$ cat src/rtl/regfile_pkg.sv
// Shared types and helpers for the multiport register file.
// strb_merge works on a wide word; callers zero-extend inputs and truncate the result.
package regfile_pkg;

  typedef enum logic {ST_INIT, ST_RUN} rf_state_e;

  localparam int RF_MAX_W = 256;

  typedef logic [RF_MAX_W-1:0]   rf_word_t;
  typedef logic [RF_MAX_W/8-1:0] rf_strb_t;

  function automatic rf_word_t strb_merge(rf_word_t old_w, rf_word_t new_w, rf_strb_t strb);
    rf_word_t r;
    r = old_w;
    for (int b = 0; b < RF_MAX_W/8; b++)
      if (strb[b]) r[b*8 +: 8] = new_w[b*8 +: 8];
    return r;
  endfunction

endpackage

$ cat src/rtl/regfile_read_port.sv
// One read port: range check, zero-register, write bypass and registered output.
module regfile_read_port
  import regfile_pkg::*;
#(
  parameter int DATA_W    = 32,
  parameter int DEPTH     = 32,
  parameter int ADDR_W    = $clog2(DEPTH),
  parameter int ZERO_REG0 = 1,
  parameter int BYPASS    = 1
) (
  input  logic                clk,
  input  logic                reset_n,
  input  logic                en,
  input  logic [ADDR_W-1:0]   addr,
  input  logic [DATA_W-1:0]   word,
  input  logic                wr_fire,
  input  logic [ADDR_W-1:0]   wr_addr,
  input  logic [DATA_W-1:0]   wr_data,
  input  logic [DATA_W/8-1:0] wr_strb,
  output logic [DATA_W-1:0]   data,
  output logic                valid,
  output logic                oor
);

  logic              in_range;
  logic              is_zero;
  logic              bypass_hit;
  logic [DATA_W-1:0] nxt;

  assign in_range   = {1'b0, addr} < (ADDR_W+1)'(DEPTH);
  assign oor        = en && !in_range;
  assign is_zero    = (ZERO_REG0 != 0) && (addr == '0);
  assign bypass_hit = (BYPASS != 0) && wr_fire && (wr_addr == addr);

  always_comb begin
    nxt = word;
    if (!in_range || is_zero)
      nxt = '0;
    else if (bypass_hit)
      nxt = DATA_W'(strb_merge(rf_word_t'(word), rf_word_t'(wr_data), rf_strb_t'(wr_strb)));
  end

  // data holds its last value while the port is idle
  always_ff @(posedge clk or negedge reset_n) begin
    if (!reset_n) begin
      valid <= 1'b0;
      data  <= '0;
    end else begin
      valid <= en;
      if (en) data <= nxt;
    end
  end

endmodule

$ cat src/rtl/regfile_multiport.sv
// Native register file: one byte-strobed write port, NUM_RD read ports, 1-cycle reads.
// A clear-all sweep zeroes the array after reset so the storage itself needs no reset.
module regfile_multiport
  import regfile_pkg::*;
#(
  parameter int DATA_W    = 32,
  parameter int DEPTH     = 32,
  parameter int ADDR_W    = $clog2(DEPTH),
  parameter int NUM_RD    = 2,
  parameter int ZERO_REG0 = 1,
  parameter int BYPASS    = 1
) (
  input  logic                     clk,
  input  logic                     reset_n,
  input  logic                     wr_en,
  input  logic [ADDR_W-1:0]        wr_addr,
  input  logic [DATA_W-1:0]        wr_data,
  input  logic [DATA_W/8-1:0]      wr_strb,
  input  logic [NUM_RD-1:0]        rd_en,
  input  logic [NUM_RD*ADDR_W-1:0] rd_addr,
  output logic [NUM_RD*DATA_W-1:0] rd_data,
  output logic [NUM_RD-1:0]        rd_valid,
  input  logic                     clear_req,
  output logic                     ready,
  output logic                     err
);

  rf_state_e         state;
  logic [ADDR_W-1:0] cnt;
  logic [DATA_W-1:0] mem [DEPTH];

  logic              run;
  logic              wr_in_range;
  logic              wr_fire;
  logic              wr_oor;
  logic [NUM_RD-1:0] rd_oor;

  assign run         = (state == ST_RUN);
  assign wr_in_range = {1'b0, wr_addr} < (ADDR_W+1)'(DEPTH);
  assign wr_fire     = run && wr_en && wr_in_range && !((ZERO_REG0 != 0) && (wr_addr == '0));
  assign wr_oor      = run && wr_en && !wr_in_range;

  always_ff @(posedge clk or negedge reset_n) begin
    if (!reset_n) begin
      state <= ST_INIT;
      cnt   <= '0;
      ready <= 1'b0;
      err   <= 1'b0;
    end else begin
      err <= wr_oor || (|rd_oor);
      case (state)
        ST_INIT: begin
          if (cnt == ADDR_W'(DEPTH-1)) begin
            state <= ST_RUN;
            ready <= 1'b1;
          end else begin
            cnt <= cnt + 1'b1;
          end
        end
        ST_RUN: begin
          if (clear_req) begin
            state <= ST_INIT;
            cnt   <= '0;
            ready <= 1'b0;
          end
        end
        default: begin
          state <= ST_INIT;
          cnt   <= '0;
          ready <= 1'b0;
        end
      endcase
    end
  end

  // Per-byte write enables keep the array in the shape RAM inference expects.
  always_ff @(posedge clk) begin
    if (!run) begin
      mem[cnt] <= '0;
    end else if (wr_fire) begin
      for (int b = 0; b < DATA_W/8; b++)
        if (wr_strb[b]) mem[wr_addr][b*8 +: 8] <= wr_data[b*8 +: 8];
    end
  end

  for (genvar i = 0; i < NUM_RD; i++) begin : g_rd
    logic [ADDR_W-1:0] addr;
    assign addr = rd_addr[i*ADDR_W +: ADDR_W];

    regfile_read_port #(
      .DATA_W   (DATA_W),
      .DEPTH    (DEPTH),
      .ADDR_W   (ADDR_W),
      .ZERO_REG0(ZERO_REG0),
      .BYPASS   (BYPASS)
    ) u_rd (
      .clk    (clk),
      .reset_n(reset_n),
      .en     (run && rd_en[i]),
      .addr   (addr),
      .word   (mem[addr]),
      .wr_fire(wr_fire),
      .wr_addr(wr_addr),
      .wr_data(wr_data),
      .wr_strb(wr_strb),
      .data   (rd_data[i*DATA_W +: DATA_W]),
      .valid  (rd_valid[i]),
      .oor    (rd_oor[i])
    );
  end

endmodule

$ cat config.mk
export PLATFORM = asap7
export DESIGN_NAME = regfile_multiport
export DESIGN_NICKNAME = d
export VERILOG_FILES = /design/src/rtl/regfile_pkg.sv /design/src/rtl/regfile_read_port.sv /design/src/rtl/regfile_multiport.sv
export SDC_FILE = /design/constraint.sdc
export NUM_CORES = 1
export LEC_CHECK = 0
export BUFFER_PORTS_ARGS = -buffer_cell BUFx2_ASAP7_75t_R
export CORE_MARGIN = 2
export CORE_UTILIZATION = 50
export CORNER = BC
export DETAILED_ROUTE_END_ITERATION = 10
export HOLD_SLACK_MARGIN = 10.0
export PLACE_DENSITY = 0.68
export SETUP_SLACK_MARGIN = 5.0
export SLEW_MARGIN = 20
export SYNTH_ARGS = -nofsm -noshare
export SYNTH_HDL_FRONTEND = slang
export SYNTH_SLANG_ARGS = --single-unit
$ cat constraint.sdc
# times in ps, capacitances in fF
create_clock -name clk -period 460 [get_ports clk]
set_clock_uncertainty 5 [all_clocks]
set_input_delay 92 -clock clk [delete_from_list [all_inputs] [get_ports clk]]
set_output_delay 92 -clock clk [all_outputs]
set_load 0.5 [all_outputs]
Word level (Yosys, flattened, before mapping). Memories as Yosys holds them, arrays and structs flattened. Index checks and enable logic that the tools add are counted.

Flip-flop bits (word level): 73. Output and inout bits: 68. Input bits: 57. Memories kept: 1. Bits in writable memories: 1024. Word-level logic and storage cells: 70.

Memories: mem (depth 32, bits a word 32, read ports 2, clocked after Yosys merged registers in 0, write ports 1, line regfile_multiport.sv:30) `logic [DATA_W-1:0] mem [DEPTH];`.

Mux-type cells: 41. Eq/ne operators: 6. Bitwise operators: 1. $add $sub $neg: 1. Reduce and logical (&&, ||, !) cells: 13.

Operators with widths (number): $mux 32 (5); $mux 8 (8); $reduce_or 32->1 (1); $mux 1 (21); $logic_not 5->1 (3); $mux 5 (3); $eq 5x5->1 (2); $pmux 5 s2 (1); $logic_and 1x1->1 (6); $ne 2x2->1 const B (3); $add 5x1->5 const B (1); $eq 5x5->1 const B (1); $mux 4 (1); $pmux 1 s2 (2); $reduce_and 2->1 (2); $logic_not 1->1 (1); $not 1->1 (1).

Depth between registers and ports, before layout. Gate-level depths: netlist of run 1.

Depth after elaboration: 8. Gate-level depth with buffers: 10. Depth with buffers taken out: 6.

Cells and area by module. A second synthesis of run 1 with hierarchy kept.

Cells, all modules: 7862. Area, all modules: 955.602 µm².

By module, submodules not included: regfile_multiport (area an instance 897.428 µm², seq. area each 301.631 µm², cells an instance 7454, times used 1); regfile_read_port (area an instance 29.087 µm², seq. area each 12.510 µm², cells an instance 204, times used 2).

Least setup slack after synthesis of run 1. OpenSTA, ideal clock, no wires.

Kind: input to register. From: in wr_addr[1]. To: mem mem[14][20]. Cell stages on the path: 9. Setup time: 15.2 ps. Setup slack: 129.8 ps. Arrival: 310.0 ps. Data required time: 439.8 ps. Path buffers: 3. Path through: BUFx2 -> OR5x1 -> AND4x2 -> BUFx6f -> OR4x1 -> NAND2x2 -> BUFx2 -> AND4x1 -> AO21x1.

Cells in the longest elaborated chain, start to end: 8. Elaborated cells on any way between the ends: 19. Classes of those cells: 15 x mux; 4 x reduce/logical.

RTL lines: start: declaration (line regfile_multiport.sv:16) `input logic [ADDR_W-1:0] wr_addr,`; $logic_not 5->1 (line regfile_multiport.sv:40) `assign wr_fire = run && wr_en && wr_in_range && !((ZERO_REG0 != 0) && (wr_addr == '0));`; $logic_not 1->1 (line regfile_multiport.sv:40); $logic_and 1x1->1 (line regfile_multiport.sv:40); $mux 1 (line regfile_multiport.sv:80) `end else if (wr_fire) begin`; $mux 1 (line regfile_multiport.sv:78) `if (!run) begin`; $mux 1 (implied by the code) (line regfile_multiport.sv:82) `if (wr_strb[b]) mem[wr_addr][b*8 +: 8] <= wr_data[b*8 +: 8];`; $reduce_or 32->1 (no line); $mux 32 (no line) (tied with other cells); end: declaration (line regfile_multiport.sv:30).

Several ways; a longest one is shown, not always the timed one.

Final worst setup path of run 1.
From: in wr_addr[0]. To: mem mem[5][7].

Same word-level chain as after synthesis.

==> results.tsv, run 1 <==
stage	metric	value	unit
run_status	status	finished clean	
floorplan	I/O Pins	125	
detailed_routing	antenna-violating nets left	0	
cts	Clock Sink Count	1097	
sta	Fin Setup TNS	0	ps
floorplan	Initial Utilization	50.3	%
sta	slew at the pin closest to its max-slew limit	236	ps
cts	CTS tree	built	
synth	ys flop type	DFFHQNx1	
power_and_ir_drop	pwr dens	19200	nW/um2
global_route	Total GRT Usage	15.5	%
detailed_routing	Post-Route WL	30.9	mm
critical_path	WP data required	517	ps
layout	share of cells above drive strength 1	23.9	%
synth	Yosys Warn Count	1	
sta	post-layout min period	360	ps
cts	H-tree lvl count	2	
run	max-cap violations	0	
global_route	grt total ovfl	0	
global_route	largest net degree at the start of global routing	79	
synth	mapped cell area	953	um2
cts	Clock Path Buffers	3	
cts	Clock Latency Late Sink	87	ps
layout	Diodes inserted	0	
synth	cells after synthesis	7761	
global_route	global-route wire length before repair	42.9	mm
power_and_ir_drop	Worst VDD drop	13000	uV
power_and_ir_drop	Leakage	629	nW
layout	Core Util, Final	52.1	%
critical_path	CP max FO	23	
synth	post-synth top area share	31.3	%
synth	Adder-Cell Fraction of Synth Area	0	%
detailed_routing	TritonRoute pass-1 iters	5	
critical_path	CP arrival	417	ps
critical_path	crit path kind	input port to register	
sta	period utilization	78.2	%
synth	Synth area leaders	DFFHQNx1, OR3x1, OAI21x1, OA211x2, NAND2x1	
critical_path	Crit. End Element	register	
cts	CTS Buf Count	58	
global_route	vias in the first global route	64300	
synth	asr flop ratio synth	6.65	%
layout	area delta synth->final	3.48	%
sta	hold_ws	20.8	ps
detailed_routing	1st-iter DRT viols	2022	
synth	simple-gate share of the synthesized area	26.9	%
critical_path	type of origin of the critical path	input port	
floorplan	die width	47.7	um
critical_path	R2R setup slack	116	ps
cts	Worst-path clk slew	18	ps
synth	sequential area share after synthesis	34.2	%
sta	Slew HR	26.4	%
sta	Hold Fails Final Rpt	0	
synth	synth unique cells	45	
detailed_routing	vias	77300	
synth	Mapped Avg Cell Area	0.123	um2
floorplan	Total Die Area	2270	um2
sta	unrepaired setup endpoints after global routing	false	
floorplan	Placeable Area	1890	um2
synth	Synth area leader	DFFHQNx1	
layout	# fillers	9501	
hold_path	worst hold path type	input port to asynchronous set/reset pin	
sta	Final Max Slew Viols	0	
synth	main combinational cell family by area after synthesis	compound AO/OA/AOI/OAI gates	
synth	post-synthesis compound-gate area fraction	30.3	%
floorplan	Die Height	47.7	um
sta	maximum clock rate	2780	MHz
cts	root buf cell	BUFx16f	
detailed_routing	vias per inst	9.64	
placement	# port buffers	123	
detailed_routing	drc violations	0	
detailed_routing	drt wl/cell	3.85	um
placement	dpl hpwl	21.9	mm
synth	#FFs+latches synth	1097	
cts	buffer count from post-CTS setup fixing	0	
floorplan	number of cell rows	161	
placement	routability cong.	0.622	
sta	Final setup viols	0	
synth	XOR/XNOR Fraction of Synth Area	0.185	%
layout	Nets	7626	
==> worst paths after layout <==
kind                              from                    end  cells after the start
max                         wr_addr[0]              mem[5][7]                      8
min                            reset_n  g_rd[0].u_rd.data[12]                      1
max reg2reg                        run            mem[31][19]                      9
min reg2reg                mem[30][11]            mem[30][11]                      1
max in group asynchronous      reset_n  g_rd[0].u_rd.data[29]                      2
min in group clk              rd_en[0]     g_rd[0].u_rd.valid                      2
==> cell type report <==
class | count | area, um2 | area share (%)
clock buffers | 96 | 32.5 | 3.30
clock inverters | 13 | 1.11 | 0.112
inverters | 511 | 22.5 | 2.28
well taps | 403 | 11.8 | 1.19
tie cells | 74 | 3.24 | 0.328
flip-flops and latches | 1097 | 326 | 33.1
multi-input cells | 5384 | 547 | 55.4
repair buffers | 443 | 42.3 | 4.29
==> where the power goes <==
part / switching, mW / internal [mW]
Clock: 1.38 / 2.12
Sequential: 1.68 / 6.49
Combinational: 4.09 / 3.20
Total: 7.14 / 11.8
==> cells in the mapped netlist, types with 2 or more instances <==
master,number
DFFHQNx1,1024
OR3x1,845
NAND2x1,787
BUFx2,689
OAI21x1,627
OA211x2,617
AO21x1,549
INVx1,511
AND3x1,432
AND2x2,334
AOI21x1,303
NOR2x1,175
OA21x2,138
AND4x1,88
DFFASRHQNx1,73
BUFx3,62
AOI22x1,57
AO22x1,54
OR5x1,54
OR4x1,34
AOI211x1,33
OR2x2,33
AO222x2,31
OA31x2,31
AO32x1,27
AO221x1,22
AO33x2,20
NAND2x2,19
NOR2x2,18
NAND3x1,17
AOI221x1,11
BUFx4f,11
XNOR2x2,10
AND2x4,8
BUFx6f,4
AND5x1,2
AO31x2,2
OA22x2,2
==> timing repair <==
action	4_1_cts	5_1_grt
hold buffers	1	0
endpoints found under the hold margin	1	0
resized for setup	0	0
==> stage by stage <==
stage	cell area [um2]	instances	total power [mW]	setup slack, ps
2_1_floorplan	956	7833	14.2	130
3_3_place_gp	953	7911	15.4	43.0
3_5_place_dp	953	7911	15.5	40.4
4_1_cts	986	8021	18.8	125
5_1_grt	986	8021	19.4	106
6_report	986	8021	19.0	100
==> worst max-delay path: stages <==
cell     delay, ps
BUFx2           18
OR5x1           49
AND4x2          44
BUFx6f          30
NAND3x1         23
AND2x2          43
NOR2x1          59
OAI21x1         18
==> registers in the layout, summed over array words and instances, names as in the netlist <==
register,cells
g_rd.u_rd.valid,2
g_rd.u_rd.data,64
run,1
mem,1024
ready,1
cnt,5
==> per-layer routing <==
metal  up-vias  part of all wire (%)  track usage (%)  wire (um)
M1       26900                     -                -          -
M2       42500                    32             34.6       9780
M3        7225                    46             30.4      14300
M4         656                    19             8.41       5910
M5          45                   2.6             2.59        815
M6           8                  0.17           0.0722         51
M7           -                 0.081           0.0850         25
==> placed cells by master, fill, tap and decap left out, types with 86 or more instances in the layout <==
| cell | count |
|---|---|
| OA21x2 | 138 |
| AND4x1 | 88 |
| DFFHQNx1 | 1024 |
| INVx1 | 507 |
| BUFx2 | 126 |
| NOR2x1 | 174 |
| OR3x1 | 845 |
| AND3x1 | 432 |
| AO21x1 | 549 |
| NAND2x1 | 787 |
| BUFx6f | 86 |
| AOI21x1 | 303 |
| OAI21x1 | 627 |
| AND2x2 | 334 |
| OA211x2 | 617 |
| BUFx3 | 234 |
==> logic make-up after synthesis <==
| logic type | after synthesis |
|---|---|
| buffers and inverters | 1278 |
| and+or+nand+nor | 2848 |
| AOI/OAI and AO/OA | 2525 |
| xor gates and xnor gates | 11 |
| DFF | 1097 |
| other | 2 |
(Power assumes the default switching activity.)
==> run 2: changes to the inputs <==
--- a/config.mk
+++ b/config.mk
@@ -11,7 +11,7 @@
 export CORNER = BC
 export DETAILED_ROUTE_END_ITERATION = 10
 export HOLD_SLACK_MARGIN = 10.0
-export PLACE_DENSITY = 0.68
+export PLACE_DENSITY = 0.71
 export SETUP_SLACK_MARGIN = 5.0
 export SLEW_MARGIN = 20
 export SYNTH_ARGS = -nofsm -noshare
==> constraint.sdc (replaced) <==
# times in ps, capacitances in fF
create_clock -name clk -period 324 [get_ports clk]
set_clock_uncertainty 5 [all_clocks]
set_input_delay 64.8 -clock clk [delete_from_list [all_inputs] [get_ports clk]]
set_output_delay 64.8 -clock clk [all_outputs]
set_load 0.5 [all_outputs]
==> run 2 against run 1 <==
  * Sequential share of layout area shrank 1.7 points
  * Global-route usage grew 0.27 points
  * Cell count grew 5.4%
  * Largest power group unchanged
==> results.tsv, run 2 (synthesis gave the netlist of run 1 again) <==
stage	metric	value	unit	change
sta	Final Max Slew Viols	0		unchanged
cts	CTS Buf Count	58		unchanged
critical_path	CP top delay family	compound AO/OA/AOI/OAI gates		
layout	Core Util, Final	54.9	%	+2.8 points
sta	worst setup margin	23.1	ps	-77.1 ps
cts	CTS tree	built		
detailed_routing	1st-iter DRT viols	2293		+13%
placement	# port buffers	123		unchanged
layout	area delta synth->final	9.07	%	
critical_path	CP max FO	85		+270%
sta	unrepaired setup endpoints after global routing	false		
floorplan	Placeable Area	1890	um2	unchanged
cts	Worst-path clk slew	14	ps	-4 ps
critical_path	crit path kind	input port to register		
power_and_ir_drop	pwr dens	26800	nW/um2	+40%
global_route	largest net degree at the start of global routing	86		+8.9%
layout	fin area	1040	um2	+5.4%
hold_path	worst hold path type	input port to register		
global_route	vias in the first global route	66300		+3.1%
cts	Clock Sink Count	1097		unchanged
sta	Final setup viols	0		unchanged
placement	dpl cell area	1000	um2	+5.1%
layout	share of cells above drive strength 1	28.0	%	+4.1 points
layout	most frequent cells in the layout	DFFHQNx1, OR3x1, NAND2x1		
cts	root buf cell	BUFx16f		
cts	Clock Path Buffers	3		unchanged
detailed_routing	antenna-violating nets left	0		unchanged
global_route	global-route wire length before repair	43.6	mm	+1.5%
power_and_ir_drop	Leakage	697	nW	+11%
sta	slew at the pin closest to its max-slew limit	230	ps	-5.23 ps
power_and_ir_drop	Tot Pwr	27.9	mW	+47%
floorplan	Die Height	47.7	um	unchanged
layout	Diodes inserted	0		unchanged
sta	period utilization	92.9	%	
critical_path	Bufs and invs on worst path	3		+1
sta	Fin Setup TNS	0	ps	unchanged
floorplan	number of cell rows	161		unchanged
layout	most common cell after layout, fill and taps aside	DFFHQNx1		
detailed_routing	Post-Route WL	31.3	mm	+1.5%
sta	Hold Fails Final Rpt	0		unchanged
critical_path	CP arrival	367	ps	-50 ps
placement	post-place setup slack	-6.72	ps	-47.2 ps
sta	maximum clock rate	3320	MHz	
detailed_routing	drc violations	0		unchanged
placement	dpl hpwl	23.5	mm	+7.3%
critical_path	CP cell instances	BUFx8 > INVx3 > BUFx24 > OA211x2 > OR3x1 > AND3x1 > OA31x2 > AO22x1		
critical_path	Slowest cell on crit path	OA211x2		
power_and_ir_drop	Worst VDD drop	17900	uV	+38%
floorplan	Initial Utilization	50.3	%	unchanged
detailed_routing	vias	79500		+2.8%
floorplan	I/O Pins	125		unchanged
sta	Slew HR	28.0	%	+1.6 points
layout	max FFs per register	1024		unchanged
critical_path	WP data required	390	ps	-127 ps
layout	Nets	8057		+5.7%
placement	routability cong.	0.651		+4.6%
floorplan	Total Die Area	2270	um2	unchanged
critical_path	slowest stage delay, CP	78	ps	+19 ps
detailed_routing	vias per inst	9.40		-2.4%
critical_path	type of origin of the critical path	input port		
global_route	Total GRT Usage	15.8	%	+0.27 points
detailed_routing	TritonRoute pass-1 iters	5		unchanged
run_status	status	finished clean		
sta	post-layout min period	301	ps	
global_route	grt total ovfl	0		unchanged
cts	Clock Latency Late Sink	81	ps	-6 ps
layout	most flop-heavy register	mem		
critical_path	Crit. End Element	register		
layout	biggest regs	mem: 1024 flops, g_rd.u_rd.data: 64 flops, cnt: 5 flops		
floorplan	die width	47.7	um	unchanged
detailed_routing	drt wl/cell	3.71	um	-3.7%
cts	H-tree lvl count	2		unchanged
cts	Post-CTS Resized	0		unchanged
run	max-cap violations	0		unchanged
==> run 2: path summary, 6_finish.rpt <==
path | from | end | slack [ps] | depth (start not counted)
worst min-delay path | wr_data[5] | mem[3][5] | 24 | 4
min in group asynchronous | reset_n | g_rd[0].u_rd.data[6] | 31 | 4
worst max register to register | run | mem[25][14] | 30 | 8
max in group asynchronous | reset_n | g_rd[0].u_rd.valid | 247 | 4
worst max-delay path | rd_addr[0] | g_rd[0].u_rd.data[31] | 23 | 8
worst min register to register | mem[16][10] | mem[16][10] | 30 | 1
==> run 2: repair_timing <==
item	4_1_cts	5_1_grt
hold buffers	55	0
setup buffers	0	0
endpoints found under the hold margin	111	0
==> run 2: per-layer routing <==
layer / wire, um / GRT usage, % / share of wire, %
M7: 30 / 0.0947 / 0.096
M6: 32 / 0.107 / 0.10
M5: 1110 / 3.48 / 3.6
M4: 5910 / 7.24 / 19
M3: 14600 / 31.2 / 47
M2: 9660 / 35.2 / 31
==> run 2: tightest hold or removal path: cells and delay by family <==
family                 cells  cell delay (ps)
AO/OA/AOI/OAI              1               12
buffers and inverters      2               29
AND/OR/NAND/NOR            1               15
==> run 2: cell type report <==
type,instances,area [um2]
fillers,9352,855
multi-input cells,5384,547
flip-flops and latches,1097,326
repair buffers,874,94.9
clock buffers,92,32.4
inverters,511,22.5
well taps,403,11.8
tie cells,74,3.24
clock inverters,17,1.88
==> run 2: metrics by stage <==
stage | hold slack (ps) | std cells
2_1_floorplan | 29.0 | 7833
3_3_place_gp | 29.6 | 8288
3_5_place_dp | 29.9 | 8288
4_1_cts | 10.5 | 8452
5_1_grt | 16.6 | 8452
6_report | 23.8 | 8452
==> run 2: power by group <==
group / switching [mW] / internal [mW] / total [mW]
sequential: 2.42 / 9.22 / 11.6
combinational: 5.98 / 5.25 / 11.2
clock: 1.97 / 3.03 / 5.00
==> run 3: changes to the inputs <==
--- a/config.mk
+++ b/config.mk
@@ -11,7 +11,7 @@
 export CORNER = BC
 export DETAILED_ROUTE_END_ITERATION = 10
 export HOLD_SLACK_MARGIN = 10.0
-export PLACE_DENSITY = 0.71
+export PLACE_DENSITY = 0.68
 export SETUP_SLACK_MARGIN = 5.0
 export SLEW_MARGIN = 20
 export SYNTH_ARGS = -nofsm -noshare
==> constraint.sdc (replaced) <==
# times in ps, capacitances in fF
create_clock -name clk -period 290 [get_ports clk]
set_clock_uncertainty 5 [all_clocks]
set_input_delay 58 -clock clk [delete_from_list [all_inputs] [get_ports clk]]
set_output_delay 58 -clock clk [all_outputs]
set_load 0.5 [all_outputs]
==> run 3 against run 2 <==
  * First-iteration DRC count fell by 2.8%
  * Power rose by 12%
  * Via count rose by 1.1%
  * Clock power rose by 7.4%
  * Count of clock-buffer cells in the layout fell by 7
==> results.tsv, run 3 (synthesis gave the netlist of run 1 again) <==
stage	metric	value	unit	change
detailed_routing	TritonRoute pass-1 iters	6		+1
floorplan	Die Height	47.7	um	unchanged
hold_path	worst hold path type	input port to register		
critical_path	crit path kind	register to register		
cts	Clock Path Buffers	3		unchanged
layout	most frequent cells in the layout	DFFHQNx1, OR3x1, NAND2x1		
critical_path	CP max FO	36		-58%
detailed_routing	drc violations	0		unchanged
detailed_routing	drt wl/cell	3.71	um	about the same
layout	biggest regs	mem: 1024 flops, g_rd.u_rd.data: 64 flops, cnt: 5 flops		
detailed_routing	antenna-violating nets left	0		unchanged
critical_path	WP data required	361	ps	-28 ps
cts	CTS Buf Count	58		unchanged
layout	max FFs per register	1024		unchanged
detailed_routing	vias per inst	9.31		-0.94%
sta	period utilization	97.5	%	
floorplan	number of cell rows	161		unchanged
layout	Diodes inserted	0		unchanged
sta	Slew HR	56.1	%	+28 points
layout	Nets	8227		+2.1%
global_route	grt total ovfl	0		unchanged
power_and_ir_drop	Leakage	716	nW	+2.7%
power_and_ir_drop	Worst VDD drop	16900	uV	-5.7%
placement	routability cong.	0.647		-0.57%
run	max-cap violations	0		unchanged
power_and_ir_drop	pwr dens	29600	nW/um2	+10%
global_route	vias in the first global route	67200		+1.5%
cts	Clock Sink Count	1097		unchanged
global_route	global-route wire length before repair	44.4	mm	+2.0%
cts	Worst-path clk slew	21	ps	+7 ps
critical_path	Top cell by count, worst path	BUFx6f		
critical_path	slowest stage delay, CP	46	ps	-32 ps
sta	post-layout min period	283	ps	
sta	worst setup margin	7.16	ps	-16.0 ps
detailed_routing	Post-Route WL	32.0	mm	+2.0%
run_status	status	finished clean		
placement	dpl hpwl	24.2	mm	+3.1%
critical_path	Crit. End Element	register		
floorplan	Total Die Area	2270	um2	unchanged
sta	maximum clock rate	3540	MHz	
placement	post-place setup slack	-35.0	ps	-28.3 ps
layout	most flop-heavy register	mem		
global_route	Total GRT Usage	16.1	%	+0.34 points
floorplan	Initial Utilization	50.3	%	unchanged
layout	# fillers	9679		+3.5%
sta	Hold Fails Final Rpt	0		unchanged
cts	CTS tree	built		
placement	# port buffers	123		unchanged
sta	slew at the pin closest to its max-slew limit	141	ps	-89.9 ps
power_and_ir_drop	Tot Pwr	31.3	mW	+12%
critical_path	Bufs and invs on worst path	4		+1
critical_path	CP arrival	354	ps	-12 ps
sta	Final setup viols	0		unchanged
detailed_routing	vias	80300		+1.1%
floorplan	Placeable Area	1890	um2	unchanged
floorplan	die width	47.7	um	unchanged
floorplan	I/O Pins	125		unchanged
sta	Final Max Slew Viols	0		unchanged
cts	H-tree lvl count	2		unchanged
layout	Final Non-Filler Cells	8622		+2.0%
critical_path	CP cell instances	INVx2 > AND4x2 > BUFx6f > OR2x6 > AND3x1 > BUFx6f > BUFx6f > AND3x1 > AOI21x1		
cts	root buf cell	BUFx16f		
detailed_routing	1st-iter DRT viols	2228		-2.8%
critical_path	CP top delay family	simple AND/OR/NAND/NOR gates		
layout	most common cell after layout, fill and taps aside	DFFHQNx1		
cts	Clock Latency Late Sink	85	ps	+3 ps
sta	unrepaired setup endpoints after global routing	true		
layout	area delta synth->final	11.0	%	
critical_path	type of origin of the critical path	register		
layout	share of cells above drive strength 1	29.9	%	+1.8 points
global_route	largest net degree at the start of global routing	51		-41%
placement	Placed Instances	8432		+1.7%
critical_path	Slowest cell on crit path	DFFASRHQNx1		
-- run 3: cell types whose count changed in the layout (fill, tap and decap cells not counted), moves of 2 or more --
cell,change
INVx6,+3
BUFx3,+91
INVx5,-3
BUFx6f,+61
INVx4,+2
INVx3,+3
BUFx2,+19
AND2x2,-2
NAND2x1,-24
BUFx8,+4
NAND2x2,+24
BUFx12,-8
AND2x4,+2
BUFx24,-5
-- run 3: routing by layer --
layer  up-vias  GRT usage, %  wire [um]
M1       28100             -          -
M2       44100          36.3      10200
M3        7399          31.7      14800
M4         647          7.27       5770
M5          26          3.52       1140
M6           4         0.230         73
M7           -             0          6
-- run 3: worst min-delay path, delay by kind of cell --
family,cells,cell delay [ps]
AND/OR/NAND/NOR,1,16
buffers and inverters,2,33
AO/OA/AOI/OAI,1,12
-- run 3: worst paths after layout --
check	startpoint	end	slack, ps	depth (start not counted)
min in group asynchronous	reset_n	g_rd[0].u_rd.data[16]	28	5
worst min-delay path	wr_data[28]	mem[1][28]	23	4
worst max register to register	run	mem[13][29]	7	9
max in group asynchronous	reset_n	cnt[0]	206	5
worst max-delay path	run	mem[13][29]	7	9
worst min register to register	mem[28][9]	mem[28][9]	30	1
-- run 3: per-stage QoR --
stage	hold slack, ps	area (um2)	utilization (%)	TNS [ps]
finish	23.1	1060	55.8	0
global route	15.8	1060	55.8	0
CTS	10.0	1060	55.8	0
detailed placement	29.8	1020	53.7	-19516
global placement	29.6	1020	53.7	-18189
floorplan	29.0	960	-	0
-- run 3: power breakdown --
group	total [mW]	switching [mW]	internal, mW
clock network	5.37	2.23	3.14
logic	12.9	6.82	6.12
registers	13.0	2.69	10.3
-- run 3: timing repair --
| item | CTS | global route |
|---|---|---|
| hold buffers | 73 | 0 |
| endpoints found under the setup margin | 186 | 496 |
| hold endpoints to repair | 153 | 0 |
| pin swaps | 0 | 7 |
| gates resized for setup | 2 | 13 |
| setup buffers | 0 | 8 |
-- run 3: cell type report --
| cell class | instances | area, um2 | share of cell area (%) |
|---|---|---|---|
| multi-input combinational | 5384 | 549 | 51.9 |
| timing repair buffer | 1044 | 113 | 10.7 |
| clock inverter | 24 | 2.78 | 0.263 |
| sequential | 1097 | 326 | 30.9 |
| tap | 403 | 11.8 | 1.11 |
| tie | 74 | 3.24 | 0.306 |
| inverter | 511 | 22.5 | 2.12 |
| clock buffer | 85 | 29.9 | 2.83 |
